$ cat config.mk
export PLATFORM = ihp-sg13g2
export DESIGN_NAME = gate_timing_monitor
export DESIGN_NICKNAME = d
export VERILOG_FILES = /design/src/rtl/gate_timing_pkg.sv /design/src/rtl/sync2.sv /design/src/rtl/gate_timing_monitor.sv
export SDC_FILE = /design/constraint.sdc
export NUM_CORES = 1
export LEC_CHECK = 0
export BUFFER_PORTS_ARGS = -buffer_cell sg13g2_buf_4
export CORE_MARGIN = 17
export CORE_UTILIZATION = 45
export DETAILED_ROUTE_END_ITERATION = 8
export GPL_ROUTABILITY_DRIVEN = 0
export PLACE_DENSITY = 0.66
export SETUP_SLACK_MARGIN = 0.15
export SLEW_MARGIN = 20
export SYNTH_ARGS = -nofsm -noshare
export SYNTH_HDL_FRONTEND = slang
export SYNTH_HIERARCHICAL = 1
export SYNTH_SLANG_ARGS = --single-unit
$ cat constraint.sdc
create_clock -name clk -period 2.3 [get_ports clk]
set_input_delay 0.46 -clock clk [delete_from_list [all_inputs] [get_ports clk]]
set_output_delay 0.46 -clock clk [all_outputs]
set_load 0.01 [all_outputs]
$ cat src/rtl/gate_timing_pkg.sv
// gate_timing_pkg: shared types and defaults for the gate timing monitor.
// Holds the result index enum, the FSM state enum and width defaults.
package gate_timing_pkg;

  localparam int CNT_W_DEFAULT    = 8;
  localparam int NUM_MEAS_DEFAULT = 4;

  typedef enum logic [1:0] {
    TPDR = 2'd0,
    TPDF = 2'd1,
    TCDR = 2'd2,
    TCDF = 2'd3
  } meas_idx_e;

  typedef enum logic [1:0] {
    ST_IDLE  = 2'd0,
    ST_COUNT = 2'd1,
    ST_HOLD  = 2'd2
  } state_e;

endpackage

$ cat src/rtl/sync2.sv
// sync2: W-bit two-flop synchronizer, async active-low reset.
// Ports: clk, rst_n, d (async in), q (synced out).
module sync2
  import gate_timing_pkg::*;
#(
  parameter int W = 1
) (
  input  logic         clk,
  input  logic         rst_n,
  input  logic [W-1:0] d,
  output logic [W-1:0] q
);

  logic [W-1:0] s1;

  always_ff @(posedge clk or negedge rst_n) begin
    if (!rst_n) begin
      s1 <= '0;
      q  <= '0;
    end else begin
      s1 <= d;
      q  <= s1;
    end
  end

endmodule

$ cat src/rtl/gate_timing_monitor.sv
// gate_timing_monitor: measures first/last Y change per stimulus step.
// Ports: clk, rst_n, a..d, y, valid in; meas_* valid/ready result out.
module gate_timing_monitor
  import gate_timing_pkg::*;
#(
  parameter int CNT_W    = CNT_W_DEFAULT,
  parameter int NUM_MEAS = NUM_MEAS_DEFAULT
) (
  input  logic                        clk,
  input  logic                        rst_n,
  input  logic                        a,
  input  logic                        b,
  input  logic                        c,
  input  logic                        d,
  input  logic                        y,
  input  logic                        valid,
  input  logic                        meas_ready,
  output logic                        meas_valid,
  output logic [$clog2(NUM_MEAS)-1:0] meas_idx,
  output logic [CNT_W-1:0]            t_first,
  output logic [CNT_W-1:0]            t_last,
  output logic                        y_final,
  output logic                        timeout,
  output logic                        overrun,
  output logic                        seq_done
);

  localparam int IW = $clog2(NUM_MEAS);
  localparam logic [IW-1:0] IDX_ONE = IW'(1);
  localparam logic [IW-1:0] IDX_LAST = IW'(NUM_MEAS - 1);
  localparam logic [CNT_W-1:0] ONE = CNT_W'(1);

  logic [5:0] sv;

  sync2 #(.W(6)) u_sync (
    .clk   (clk),
    .rst_n (rst_n),
    .d     ({a, b, c, d, y, valid}),
    .q     (sv)
  );

  logic [3:0] in_s;
  logic [3:0] in_p;
  logic       y_s;
  logic       y_p;
  logic       v_s;
  logic       v_p;

  assign in_s = sv[5:2];
  assign y_s  = sv[1];
  assign v_s  = sv[0];

  always_ff @(posedge clk or negedge rst_n) begin
    if (!rst_n) begin
      in_p <= '0;
      y_p  <= 1'b0;
      v_p  <= 1'b0;
    end else begin
      in_p <= in_s;
      y_p  <= y_s;
      v_p  <= v_s;
    end
  end

  logic in_chg;
  logic y_chg;
  logic v_rise;

  assign in_chg = (in_s != in_p);
  assign y_chg  = y_s ^ y_p;
  assign v_rise = v_s & ~v_p;

  state_e           state;
  logic             active;
  logic             act_n;
  logic [CNT_W-1:0] cnt;
  logic [CNT_W-1:0] first;
  logic [CNT_W-1:0] last;
  logic             have_edge;

  logic             sat;
  logic             edge_c;
  logic [CNT_W-1:0] first_c;
  logic [CNT_W-1:0] last_c;
  logic             tmo_c;
  logic             cap;
  logic             drop;
  logic             acc;

  // Result view for this cycle: a Y edge coincident with the
  // valid rise is folded in before capture.
  assign sat     = &cnt;
  assign edge_c  = have_edge | y_chg;
  assign first_c = have_edge ? first : cnt;
  assign last_c  = y_chg ? cnt : last;
  assign tmo_c   = ~edge_c | sat;

  assign cap  = (state == ST_COUNT) & v_rise;
  assign drop = (state == ST_HOLD) & v_rise;
  assign acc  = meas_valid & meas_ready;

  // Capture closes the count; a same-cycle input change
  // restarts it after the capture.
  always_comb begin
    act_n = active;
    if (cap | drop) act_n = 1'b0;
    if (in_chg)     act_n = 1'b1;
  end

  always_ff @(posedge clk or negedge rst_n) begin
    if (!rst_n) begin
      active    <= 1'b0;
      cnt       <= '0;
      first     <= '0;
      last      <= '0;
      have_edge <= 1'b0;
    end else begin
      active <= act_n;
      if (in_chg) begin
        cnt       <= ONE;
        have_edge <= y_chg;
        first     <= '0;
        last      <= '0;
      end else if (active) begin
        if (!sat) cnt <= cnt + ONE;
        if (y_chg) begin
          last <= cnt;
          if (!have_edge) begin
            first     <= cnt;
            have_edge <= 1'b1;
          end
        end
      end
    end
  end

  always_ff @(posedge clk or negedge rst_n) begin
    if (!rst_n) begin
      state      <= ST_IDLE;
      meas_valid <= 1'b0;
      meas_idx   <= '0;
      t_first    <= '0;
      t_last     <= '0;
      y_final    <= 1'b0;
      timeout    <= 1'b0;
      overrun    <= 1'b0;
      seq_done   <= 1'b0;
    end else begin
      unique case (state)
        ST_IDLE: begin
          if (in_chg) state <= ST_COUNT;
        end
        ST_COUNT: begin
          if (v_rise) begin
            t_first    <= tmo_c ? '1 : first_c;
            t_last     <= tmo_c ? '1 : last_c;
            y_final    <= y_s;
            timeout    <= tmo_c;
            meas_valid <= 1'b1;
            state      <= ST_HOLD;
          end
        end
        ST_HOLD: begin
          if (drop) overrun <= 1'b1;
          if (acc) begin
            meas_valid <= 1'b0;
            if (meas_idx == IDX_LAST) begin
              meas_idx <= '0;
              seq_done <= 1'b1;
            end else begin
              meas_idx <= meas_idx + IDX_ONE;
            end
            state <= act_n ? ST_COUNT : ST_IDLE;
          end
        end
        default: state <= ST_IDLE;
      endcase
    end
  end

endmodule

==> flow_metrics.env, run 1 <==
export IMPL_cts_resized_gates=0
export IMPL_antenna_found_initial=0
export IMPL_rsz0062_at_grt="false"
export IMPL_synth_nets=273
export IMPL_path_delay_family="simple AND/OR/NAND/NOR gates"
export IMPL_holdCritPathClass="reg2reg"
export IMPL_finalClockSkew_ns=0.00309
export IMPL_netlist_area_um2=5330
export IMPL_required_ns=2.51
export IMPL_ctsHtreeMaxLevel=4
export IMPL_final_hold_violation_count=0
export IMPL_wirelength_um=7850
export IMPL_drv_cap=0
export IMPL_viasPerCell=5.74
export IMPL_nWellTaps=0
export IMPL_die_h_um=143
export IMPL_setup_viol=0
export IMPL_finalCriticalPeriod_ns=1.34
export IMPL_ant_nets=0
export IMPL_crit_path_max_incr_delay_ns=0.43
export IMPL_tns_ns=0
export IMPL_ctsRootBufferMaster="buf_4"
export IMPL_cp_slowest_cell="nand3_1"
export IMPL_ff2ff_path_depth=4
export IMPL_clockBufferDepth=2
export IMPL_initial_core_util_pct=46.4
export IMPL_grt_overflow=0
export IMPL_relSlewSlack_pct=82.6
export IMPL_hold_depth=0
export IMPL_grt_pass1_vias=2133
export IMPL_min_from="u_sync/s1[4]"
export IMPL_layout_drive_gt1_share_pct=16.5
export IMPL_die_area_um2=20400
export IMPL_clock_sinks=69
export IMPL_crit_type="reg2reg"
export IMPL_cts_tree="done"
export IMPL_cts_hold_buf=0
export IMPL_cts_buffers=17
export IMPL_grt_max_degree=17
export IMPL_track_usage_pct=5.80
export IMPL_path_cells="xor2_1 > nand3_1 > mux2_1 > nor2b_1"
export IMPL_reg2reg_slack_ns=0.96
export IMPL_drv_slew=0
export IMPL_synthCells=264
export IMPL_n_antenna_cell=0
export IMPL_critPathLaunchType="register"
export IMPL_pwr_density_cell_nw_per_um2=537
export IMPL_io_pins=32
export IMPL_avgRoutedWirePerCell_um=23.6
export IMPL_ys_seq_elements=69
export IMPL_p_leak_nw=358
export IMPL_dr_pass1_iters=4
export IMPL_nNetsFinal=333
export IMPL_fp_row_count=28
export IMPL_status="complete, but fails checks"
export IMPL_place_ws_ns=0.972
export IMPL_yosysSeqAreaShare_pct=63.4
export IMPL_end_kind="register"
export IMPL_failed_checks="max-fanout violations"
export IMPL_grt_pass1_wl_um=12700
export IMPL_synth_warning_count=4
export IMPL_cts_setup_buffers=0
export IMPL_drc=0
export IMPL_coreArea_um2=11500
export IMPL_io_buffer_count=31
export IMPL_path_clk_slew_ns=0.03
export IMPL_drv_fanout=1
export IMPL_rr_startpoint="u_sync/q[1]"
export IMPL_hold_slack_ns=0.195
export IMPL_critPathBufInv=0
export IMPL_finalCritPeriodShare_pct=58.3
export IMPL_dp_hpwl_um=5710
export IMPL_worstPathArrival_ns=1.55
export IMPL_worst_pin_slew_ns=0.437
export IMPL_ir_drop_mv=7.53
export IMPL_synthFlopType="dfrbpq_1"
export IMPL_fp_dieW_um=143
export IMPL_clk_latency_ns=0.33
export IMPL_area_growth_pct=17.7
export IMPL_vias=1911
export IMPL_timing_rr_end="first[2]"
export IMPL_holdPathEnd="u_sync/q[4]"
export IMPL_worst_slack_ns=0.959
export IMPL_drtIter0Drc=68
export IMPL_synth_avg_cell_area_um2=20.2
export IMPL_fmax_mhz=746
export IMPL_crit_fanout=8
export IMPL_ys_types=26
## per-layer routing
metal / vias to the layer above / global-route usage [%] / wire length, um
Metal5: - / 0 / 0
Metal4: 0 / 0 / 31
Metal3: 9 / 9.61 / 3610
Metal2: 836 / 14.0 / 4210
Metal1: 1066 / - / -
## area by class of cell
class | instances | area [um2]
sequential | 69 | 3380
timing repair buffer | 55 | 633
fill | 648 | 5210
clock buffer | 17 | 392
multi-input combinational | 159 | 1690
inverter | 22 | 120
clock inverter | 11 | 59.9
## registers in the layout (all words and copies together), names as in the netlist, 2 cells and up
register	flops
t_last	8
u_sync/s1	6
cnt	8
state	2
first	8
in_p	4
u_sync/q	6
t_first	8
last	8
meas_idx	2
## logic make-up (layout without fill, tap and decap cells)
kind of cell	after synthesis	after routing	synth area share, %
xor+xnor	9	9	2.45
mux	23	23	7.83
compound gates	45	45	8.60
buf+inv	36	105	4.94
simple gates	82	82	12.7
flops	69	69	63.4
## layout by cell type (no fill, tap or decap)
| master | instances |
|---|---|
| dfrbpq_1 | 69 |
| inv_1 | 33 |
| buf_4 | 32 |
| nand2_1 | 24 |
| mux2_1 | 23 |
| nor2_1 | 23 |
| buf_1 | 19 |
| a22oi_1 | 16 |
| buf_8 | 16 |
| nor2b_1 | 13 |
| o21ai_1 | 12 |
| a21oi_1 | 12 |
| xnor2_1 | 7 |
| nand3_1 | 6 |
| buf_2 | 5 |
| nand2b_1 | 4 |
| a21o_1 | 3 |
| nor3_1 | 3 |
| nand4_1 | 2 |
| xor2_1 | 2 |
| and2_1 | 2 |
| and4_1 | 2 |
| a21oi_2 | 2 |
| and3_1 | 1 |
| or2_1 | 1 |
| nor4_1 | 1 |
## worst max-delay path by stage
stage | start | depth (start not counted) | end
floorplan | u_sync/q[1] | 5 | first[5]
global placement | u_sync/q[1] | 4 | first[2]
detailed placement | u_sync/q[1] | 4 | first[2]
CTS | u_sync/q[1] | 4 | first[2]
global route | u_sync/q[1] | 4 | first[2]
finish | u_sync/q[1] | 4 | first[2]
## cell usage after synthesis (all sizes together), types with 2 or more instances
master / instances / area share, %
nand3: 6 / 1.0
nand2: 24 / 3.3
and2: 2 / 0.34
buf: 14 / 2.7
nand4: 2 / 0.41
a22oi: 16 / 3.3
nor2b: 13 / 2.2
nand2b: 4 / 0.68
xnor2: 7 / 1.9
inv: 22 / 2.2
a21o: 3 / 0.72
mux2: 23 / 7.8
a21oi: 14 / 2.6
xor2: 2 / 0.54
nor3: 3 / 0.51
and4: 2 / 0.54
dfrbpq: 69 / 63
o21ai: 12 / 2.0
nor2: 23 / 3.1
## power by group
| part | switching [mW] | total (mW) | internal [mW] |
|---|---|---|---|
| clock | 0.326 | 0.864 | 0.538 |
| combinational | 0.218 | 0.517 | 0.299 |
| sequential | 0.0815 | 1.98 | 1.90 |
| total | 0.626 | 3.37 | 2.74 |
## metrics by stage
| stage | total power, mW | std cells | area (um2) | utilization, % |
|---|---|---|---|---|
| detailed placement | 2.53 | 305 | 5820 | 50.7 |
| CTS | 3.40 | 333 | 6270 | 54.6 |
| global route | 3.51 | 333 | 6270 | 54.6 |
| finish | 3.37 | 333 | 6270 | 54.6 |
| floorplan | 2.23 | 264 | 5330 | - |
| global placement | 2.52 | 305 | 5820 | 50.7 |
## worst register-to-register path, stage by stage, from the launching register on
cell	delay [ns]
dfrbpq_1	0.22
xor2_1	0.27
nand3_1	0.43
mux2_1	0.22
nor2b_1	0.09
Power figures use the tool's default switching activity.
==> inputs of run 2 (changes only) <==
==> constraint.sdc (replaced) <==
create_clock -name clk -period 1.3 [get_ports clk]
set_input_delay 0.26 -clock clk [delete_from_list [all_inputs] [get_ports clk]]
set_output_delay 0.26 -clock clk [all_outputs]
set_load 0.01 [all_outputs]
==> run 2 against run 1 <==
Against the previous run:
- the flow still finishes with violations (max-fanout violations)
- combinational power is 86% higher
- critical path depth is 2 higher
- core utilization is 1.9 points higher
- die area stayed put
- register-to-register slack worse by 0.75 ns
- flip-flop and latch count stayed put
- sequential share of layout area is 1.8 points lower
- worst setup slack worse by 0.75 ns
- clock skew is 0.0025 ns higher
- non-clock buffer count is 20 higher
- critical path type unchanged
- critical endpoint is now have_edge
- largest cell class unchanged
- largest power group unchanged
- highest routed layer unchanged
==> flow_metrics.env, run 2 (synthesized netlist as in run 1, its figures left out) <==
export IMPL_ctsRootBufferMaster="buf_4"
export IMPL_crit_type="reg2reg"
export IMPL_avgRoutedWirePerCell_um=22.9
export IMPL_layout_drive_gt1_share_pct=17.6
export IMPL_clockBufferDepth=2
export IMPL_switching_power_mw=1.13
export IMPL_antenna_found_initial=0
export IMPL_fp_dieW_um=143
export IMPL_top_layer="Metal4"
export IMPL_grt_pass1_wl_um=13400
export IMPL_cts_buffers=17
export IMPL_critPathBufInv=2
export IMPL_rsz0062_at_grt="false"
export IMPL_drtIter0Drc=112
export IMPL_tns_ns=0
export IMPL_final_cell_mix="dfrbpq_1, inv_1, buf_4, buf_1"
export IMPL_path_delay_family="buffers and inverters"
export IMPL_die_area_um2=20400
export IMPL_die_h_um=143
export IMPL_area_growth_pct=21.8
export IMPL_coreArea_um2=11500
export IMPL_finalCriticalPeriod_ns=1.09
export IMPL_fmax_mhz=913
export IMPL_cp_slowest_cell="dfrbpq_1"
export IMPL_p_comb_share_pct=16.0
export IMPL_place_ws_ns=0.110
export IMPL_finalCritPeriodShare_pct=84.2
export IMPL_drv_cap=0
export IMPL_crit_fanout=8
export IMPL_wl_metal4_um=70
export IMPL_fp_row_count=28
export IMPL_ir_drop_mv=8.25
export IMPL_ctsHtreeMaxLevel=4
export IMPL_viasPerCell=5.63
export IMPL_wl_metal2_um=4370
export IMPL_initial_core_util_pct=46.4
export IMPL_grt_pass1_vias=2190
export IMPL_grt_overflow=0
export IMPL_drv_slew=0
export IMPL_failed_checks="max-fanout violations"
export IMPL_vias=1987
export IMPL_drc=0
export IMPL_status="complete, but fails checks"
export IMPL_crit_path_max_incr_delay_ns=0.20
export IMPL_swShare_pct=18.8
export IMPL_drv_fanout=1
export IMPL_end_kind="register"
export IMPL_pwr_share_seq_pct=58.5
export IMPL_critPathLaunchType="register"
export IMPL_dp_hpwl_um=5800
export IMPL_nNetsFinal=353
export IMPL_path_clk_slew_ns=0.03
export IMPL_n_antenna_cell=0
export IMPL_finalClockSkew_ns=0.00563
export IMPL_relSlewSlack_pct=89.8
export IMPL_holdCritPathClass="in2async"
export IMPL_grt_max_degree=17
export IMPL_worst_pin_slew_ns=0.255
export IMPL_p_total_mw=5.99
export IMPL_pwr_density_cell_nw_per_um2=924
export IMPL_nWellTaps=0
export IMPL_clock_sinks=69
export IMPL_p_leak_nw=352
export IMPL_cts_tree="done"
export IMPL_io_pins=32
export IMPL_post_route_util_pct=56.5
export IMPL_p_int_mw=4.87
export IMPL_track_usage_pct=6.00
export IMPL_worst_slack_ns=0.205
export IMPL_clk_latency_ns=0.33
export IMPL_final_common_cell="dfrbpq_1"
export IMPL_dr_pass1_iters=6
export IMPL_p_clk_share_pct=25.5
export IMPL_required_ns=1.51
export IMPL_io_buffer_count=31
export IMPL_hold_slack_ns=0.145
export IMPL_worstPathArrival_ns=1.31
export IMPL_wirelength_um=8100
export IMPL_ant_nets=0
export IMPL_path_cells="xnor2_1 > nand4_1 > buf_2 > buf_2 > o21ai_1 > o21ai_1"
export IMPL_setup_viol=0
export IMPL_final_hold_violation_count=0
export IMPL_fillers=618
export IMPL_route_metal3_wl_um=3650
-- run 2: cell types whose count changed in the layout (fill, tap and decap cells not counted) --
cell	change
buf_1	+10
dlygate4sd3_1	+6
buf_2	+3
dfrbpq_1	-2
dfrbpq_2	+2
buf_4	+1
nand2_1	-1
nand2_2	+1
-- run 2: worst paths after layout --
check                                   from           to  slack [ns]  cells after the start
max in group asynchronous              rst_n   t_first[5]        0.76                      3
worst min register to register  u_sync/s1[0]  u_sync/q[0]        0.19                      0
min in group clk                u_sync/s1[0]  u_sync/q[0]        0.19                      0
worst min-delay path                   rst_n       active        0.14                      1
worst max register to register   u_sync/q[2]    have_edge        0.21                      6
worst max-delay path             u_sync/q[2]    have_edge        0.21                      6
-- run 2: repair_timing --
item | CTS | global route
gates cloned | 0 | 0
endpoints found under the hold margin | 0 | 6
pin swaps | 2 | 0
setup buffers | 3 | 0
resized for setup | 0 | 4
hold buffers | 0 | 6
endpoints found under the setup margin | 9 | 14
-- run 2: final cells by class --
cell class	instances	area [um2]	area share (%)
flip-flops and latches	69	3380	52.1
multi-input cells	159	1690	26.0
repair buffers	75	846	13.0
clock buffers	17	392	6.04
inverters	22	120	1.85
clock inverters	11	59.9	0.923
-- run 2: power by group through the flow --
stage	sequential (mW)	clock, mW	combinational [mW]
finish	3.51	1.53	0.960
CTS	3.51	1.56	0.967
detailed placement	3.54	0	0.947
global placement	3.52	0	0.945
global route	3.55	1.66	1.07
floorplan	3.58	0	0.360
-- run 2: per-layer routing --
layer | global-route usage [%] | vias up
Metal3 | 9.88 | 17
Metal1 | - | 1110
Metal5 | 0 | -
Metal4 | 0 | 0
Metal2 | 14.6 | 860
-- run 2: stage by stage --
step	cell area, um2	cells
after global routing	6490	353
after floorplan	5330	264
after detailed placement	5900	316
after global placement	5900	316
final	6490	353
after CTS	6380	347
==> inputs of run 3 (changes only) <==
==> constraint.sdc (replaced) <==
create_clock -name clk -period 1.1 [get_ports clk]
set_input_delay 0.22 -clock clk [delete_from_list [all_inputs] [get_ports clk]]
set_output_delay 0.22 -clock clk [all_outputs]
set_load 0.01 [all_outputs]
==> run 3 against run 2 <==
Against the previous run:
- the run still ends with max-fanout violations unresolved
- core utilization increased by 3.6 points
- largest power group unchanged
- cell count rose by 6.2%
- critical path depth is the same
- count of clock-buffer cells in the layout unchanged
- critical endpoint is now first[1]
- fmax rose by 11%
- global-route usage rose by 0.17 points
- sequential power increased by 19%
- register-to-register slack got worse by 0.09 ns
- non-clock buffer count grew 22
==> flow_metrics.env, run 3 (synthesized netlist as in run 1, its figures left out) <==
export IMPL_track_usage_pct=6.17
export IMPL_route_metal3_wl_um=3820
export IMPL_fp_dieW_um=143
export IMPL_place_ws_ns=0.100
export IMPL_crit_path_max_incr_delay_ns=0.20
export IMPL_nWellTaps=0
export IMPL_failed_checks="max-fanout violations"
export IMPL_drv_fanout=1
export IMPL_viasPerCell=5.63
export IMPL_coreArea_um2=11500
export IMPL_ant_nets=0
export IMPL_worstPathArrival_ns=1.19
export IMPL_setup_viol=0
export IMPL_final_cell_mix="dfrbpq_1, buf_4, buf_1, inv_1"
export IMPL_fmax_mhz=1020
export IMPL_grt_pass1_vias=2273
export IMPL_worst_slack_ns=0.118
export IMPL_layout_drive_gt1_share_pct=28.5
export IMPL_status="complete, but fails checks"
export IMPL_pwr_density_cell_nw_per_um2=1050
export IMPL_required_ns=1.31
export IMPL_io_buffer_count=31
export IMPL_ctsHtreeMaxLevel=4
export IMPL_dr_pass1_iters=4
export IMPL_wl_metal4_um=154
export IMPL_clk_latency_ns=0.34
export IMPL_ir_drop_mv=10.6
export IMPL_crit_fanout=8
export IMPL_critPathLaunchType="register"
export IMPL_finalCriticalPeriod_ns=0.982
export IMPL_cts_buffers=17
export IMPL_drv_slew=0
export IMPL_drv_cap=0
export IMPL_nNetsFinal=375
export IMPL_die_area_um2=20400
export IMPL_ctsRootBufferMaster="buf_4"
export IMPL_final_hold_violation_count=0
export IMPL_grt_max_degree=17
export IMPL_path_clk_slew_ns=0.03
export IMPL_vias=2112
export IMPL_dp_cells=327
export IMPL_clockBufferDepth=2
export IMPL_finalClockSkew_ns=0.00638
export IMPL_p_leak_nw=335
export IMPL_holdCritPathClass="in2async"
export IMPL_drc=0
export IMPL_initial_core_util_pct=46.4
export IMPL_relSlewSlack_pct=91.6
export IMPL_rsz0062_at_grt="true"
export IMPL_p_total_mw=7.24
export IMPL_area_growth_pct=29.6
export IMPL_clock_sinks=69
export IMPL_critPathBufInv=2
export IMPL_finalCritPeriodShare_pct=89.3
export IMPL_worst_pin_slew_ns=0.211
export IMPL_tns_ns=0
export IMPL_die_h_um=143
export IMPL_antenna_found_initial=0
export IMPL_io_pins=32
export IMPL_fp_row_count=28
export IMPL_dp_hpwl_um=6070
export IMPL_cts_tree="done"
export IMPL_grt_pass1_wl_um=13700
export IMPL_final_common_cell="dfrbpq_1"
export IMPL_avgRoutedWirePerCell_um=23.0
export IMPL_crit_type="reg2reg"
export IMPL_crit_top_cell="buf_4"
export IMPL_grt_overflow=0
export IMPL_cp_slowest_cell="dfrbpq_2"
export IMPL_drtIter0Drc=108
export IMPL_path_delay_family="buffers and inverters"
export IMPL_final_cells=375
export IMPL_n_antenna_cell=0
export IMPL_wirelength_um=8610
export IMPL_path_cells="xor2_1 > buf_4 > nand3_1 > buf_4 > mux2_1 > nor2b_1"
export IMPL_end_kind="register"
export IMPL_wl_metal2_um=4630
run 3: cell types whose count changed in the layout (fill, tap and decap cells not counted), moves of 3 or more:
cell      delta
nand2_2     +10
buf_1        +5
buf_4        +6
nand2_1     -10
dfrbpq_2     +7
nor2b_2      +3
buf_8        +7
dfrbpq_1     -7
buf_2        +4
nor2b_1      -3
run 3: layer usage:
layer	global-route usage [%]	up-vias	share of wire (%)
Metal5	0	-	0
Metal4	0	0	1.8
Metal3	10.2	29	44
Metal2	15.0	929	54
Metal1	-	1154	-
run 3: worst register-to-register path: cells and delay by family (launching register included):
kind | cells | stage delay, ns
AND/OR/NAND/NOR | 2 | 0.17
multiplexers | 1 | 0.14
flip-flops | 1 | 0.20
XOR/XNOR | 1 | 0.11
buffers and inverters | 2 | 0.24
run 3: cell type report:
| type | instances | area, um2 |
|---|---|---|
| fillers | 588 | 4580 |
| flip-flops and latches | 69 | 3400 |
| inverters | 22 | 120 |
| repair buffers | 97 | 1170 |
| multi-input cells | 159 | 1770 |
| clock buffers | 17 | 392 |
| clock inverters | 11 | 59.9 |
run 3: what timing repair did:
| action | 4_1_cts | 5_1_grt |
|---|---|---|
| hold buffers | 6 | 0 |
| pin swaps | 0 | 17 |
| setup buffers | 1 | 13 |
| endpoints found under the hold margin | 6 | 0 |
| gates resized for setup | 6 | 48 |
| setup endpoints to repair | 32 | 47 |
run 3: report_power, final:
group | internal, mW | switching [mW]
Clock | 1.13 | 0.698
Sequential | 3.99 | 0.173
Combinational | 0.748 | 0.505
Total | 5.86 | 1.38
run 3: worst paths after layout:
check / from / to / slack, ns / depth (start not counted)
setup / recovery: u_sync/q[1] / first[1] / 0.12 / 6
setup reg to reg: u_sync/q[1] / first[1] / 0.12 / 6
max in group asynchronous: rst_n / u_sync/q[5] / 0.69 / 3
min in group clk: meas_ready / meas_idx[0] / 0.16 / 3
hold reg to reg: u_sync/s1[4] / u_sync/q[4] / 0.19 / 0
hold / removal: rst_n / u_sync/s1[1] / 0.09 / 1
run 3: through the flow:
stage / cell area, um2 / hold slack, ns / util (%)
floorplan: 5340 / 0.184 / -
global placement: 6030 / 0.185 / 52.6
detailed placement: 6030 / 0.184 / 52.6
CTS: 6610 / 0.0900 / 57.6
global route: 6900 / 0.0628 / 60.1
finish: 6900 / 0.0934 / 60.1
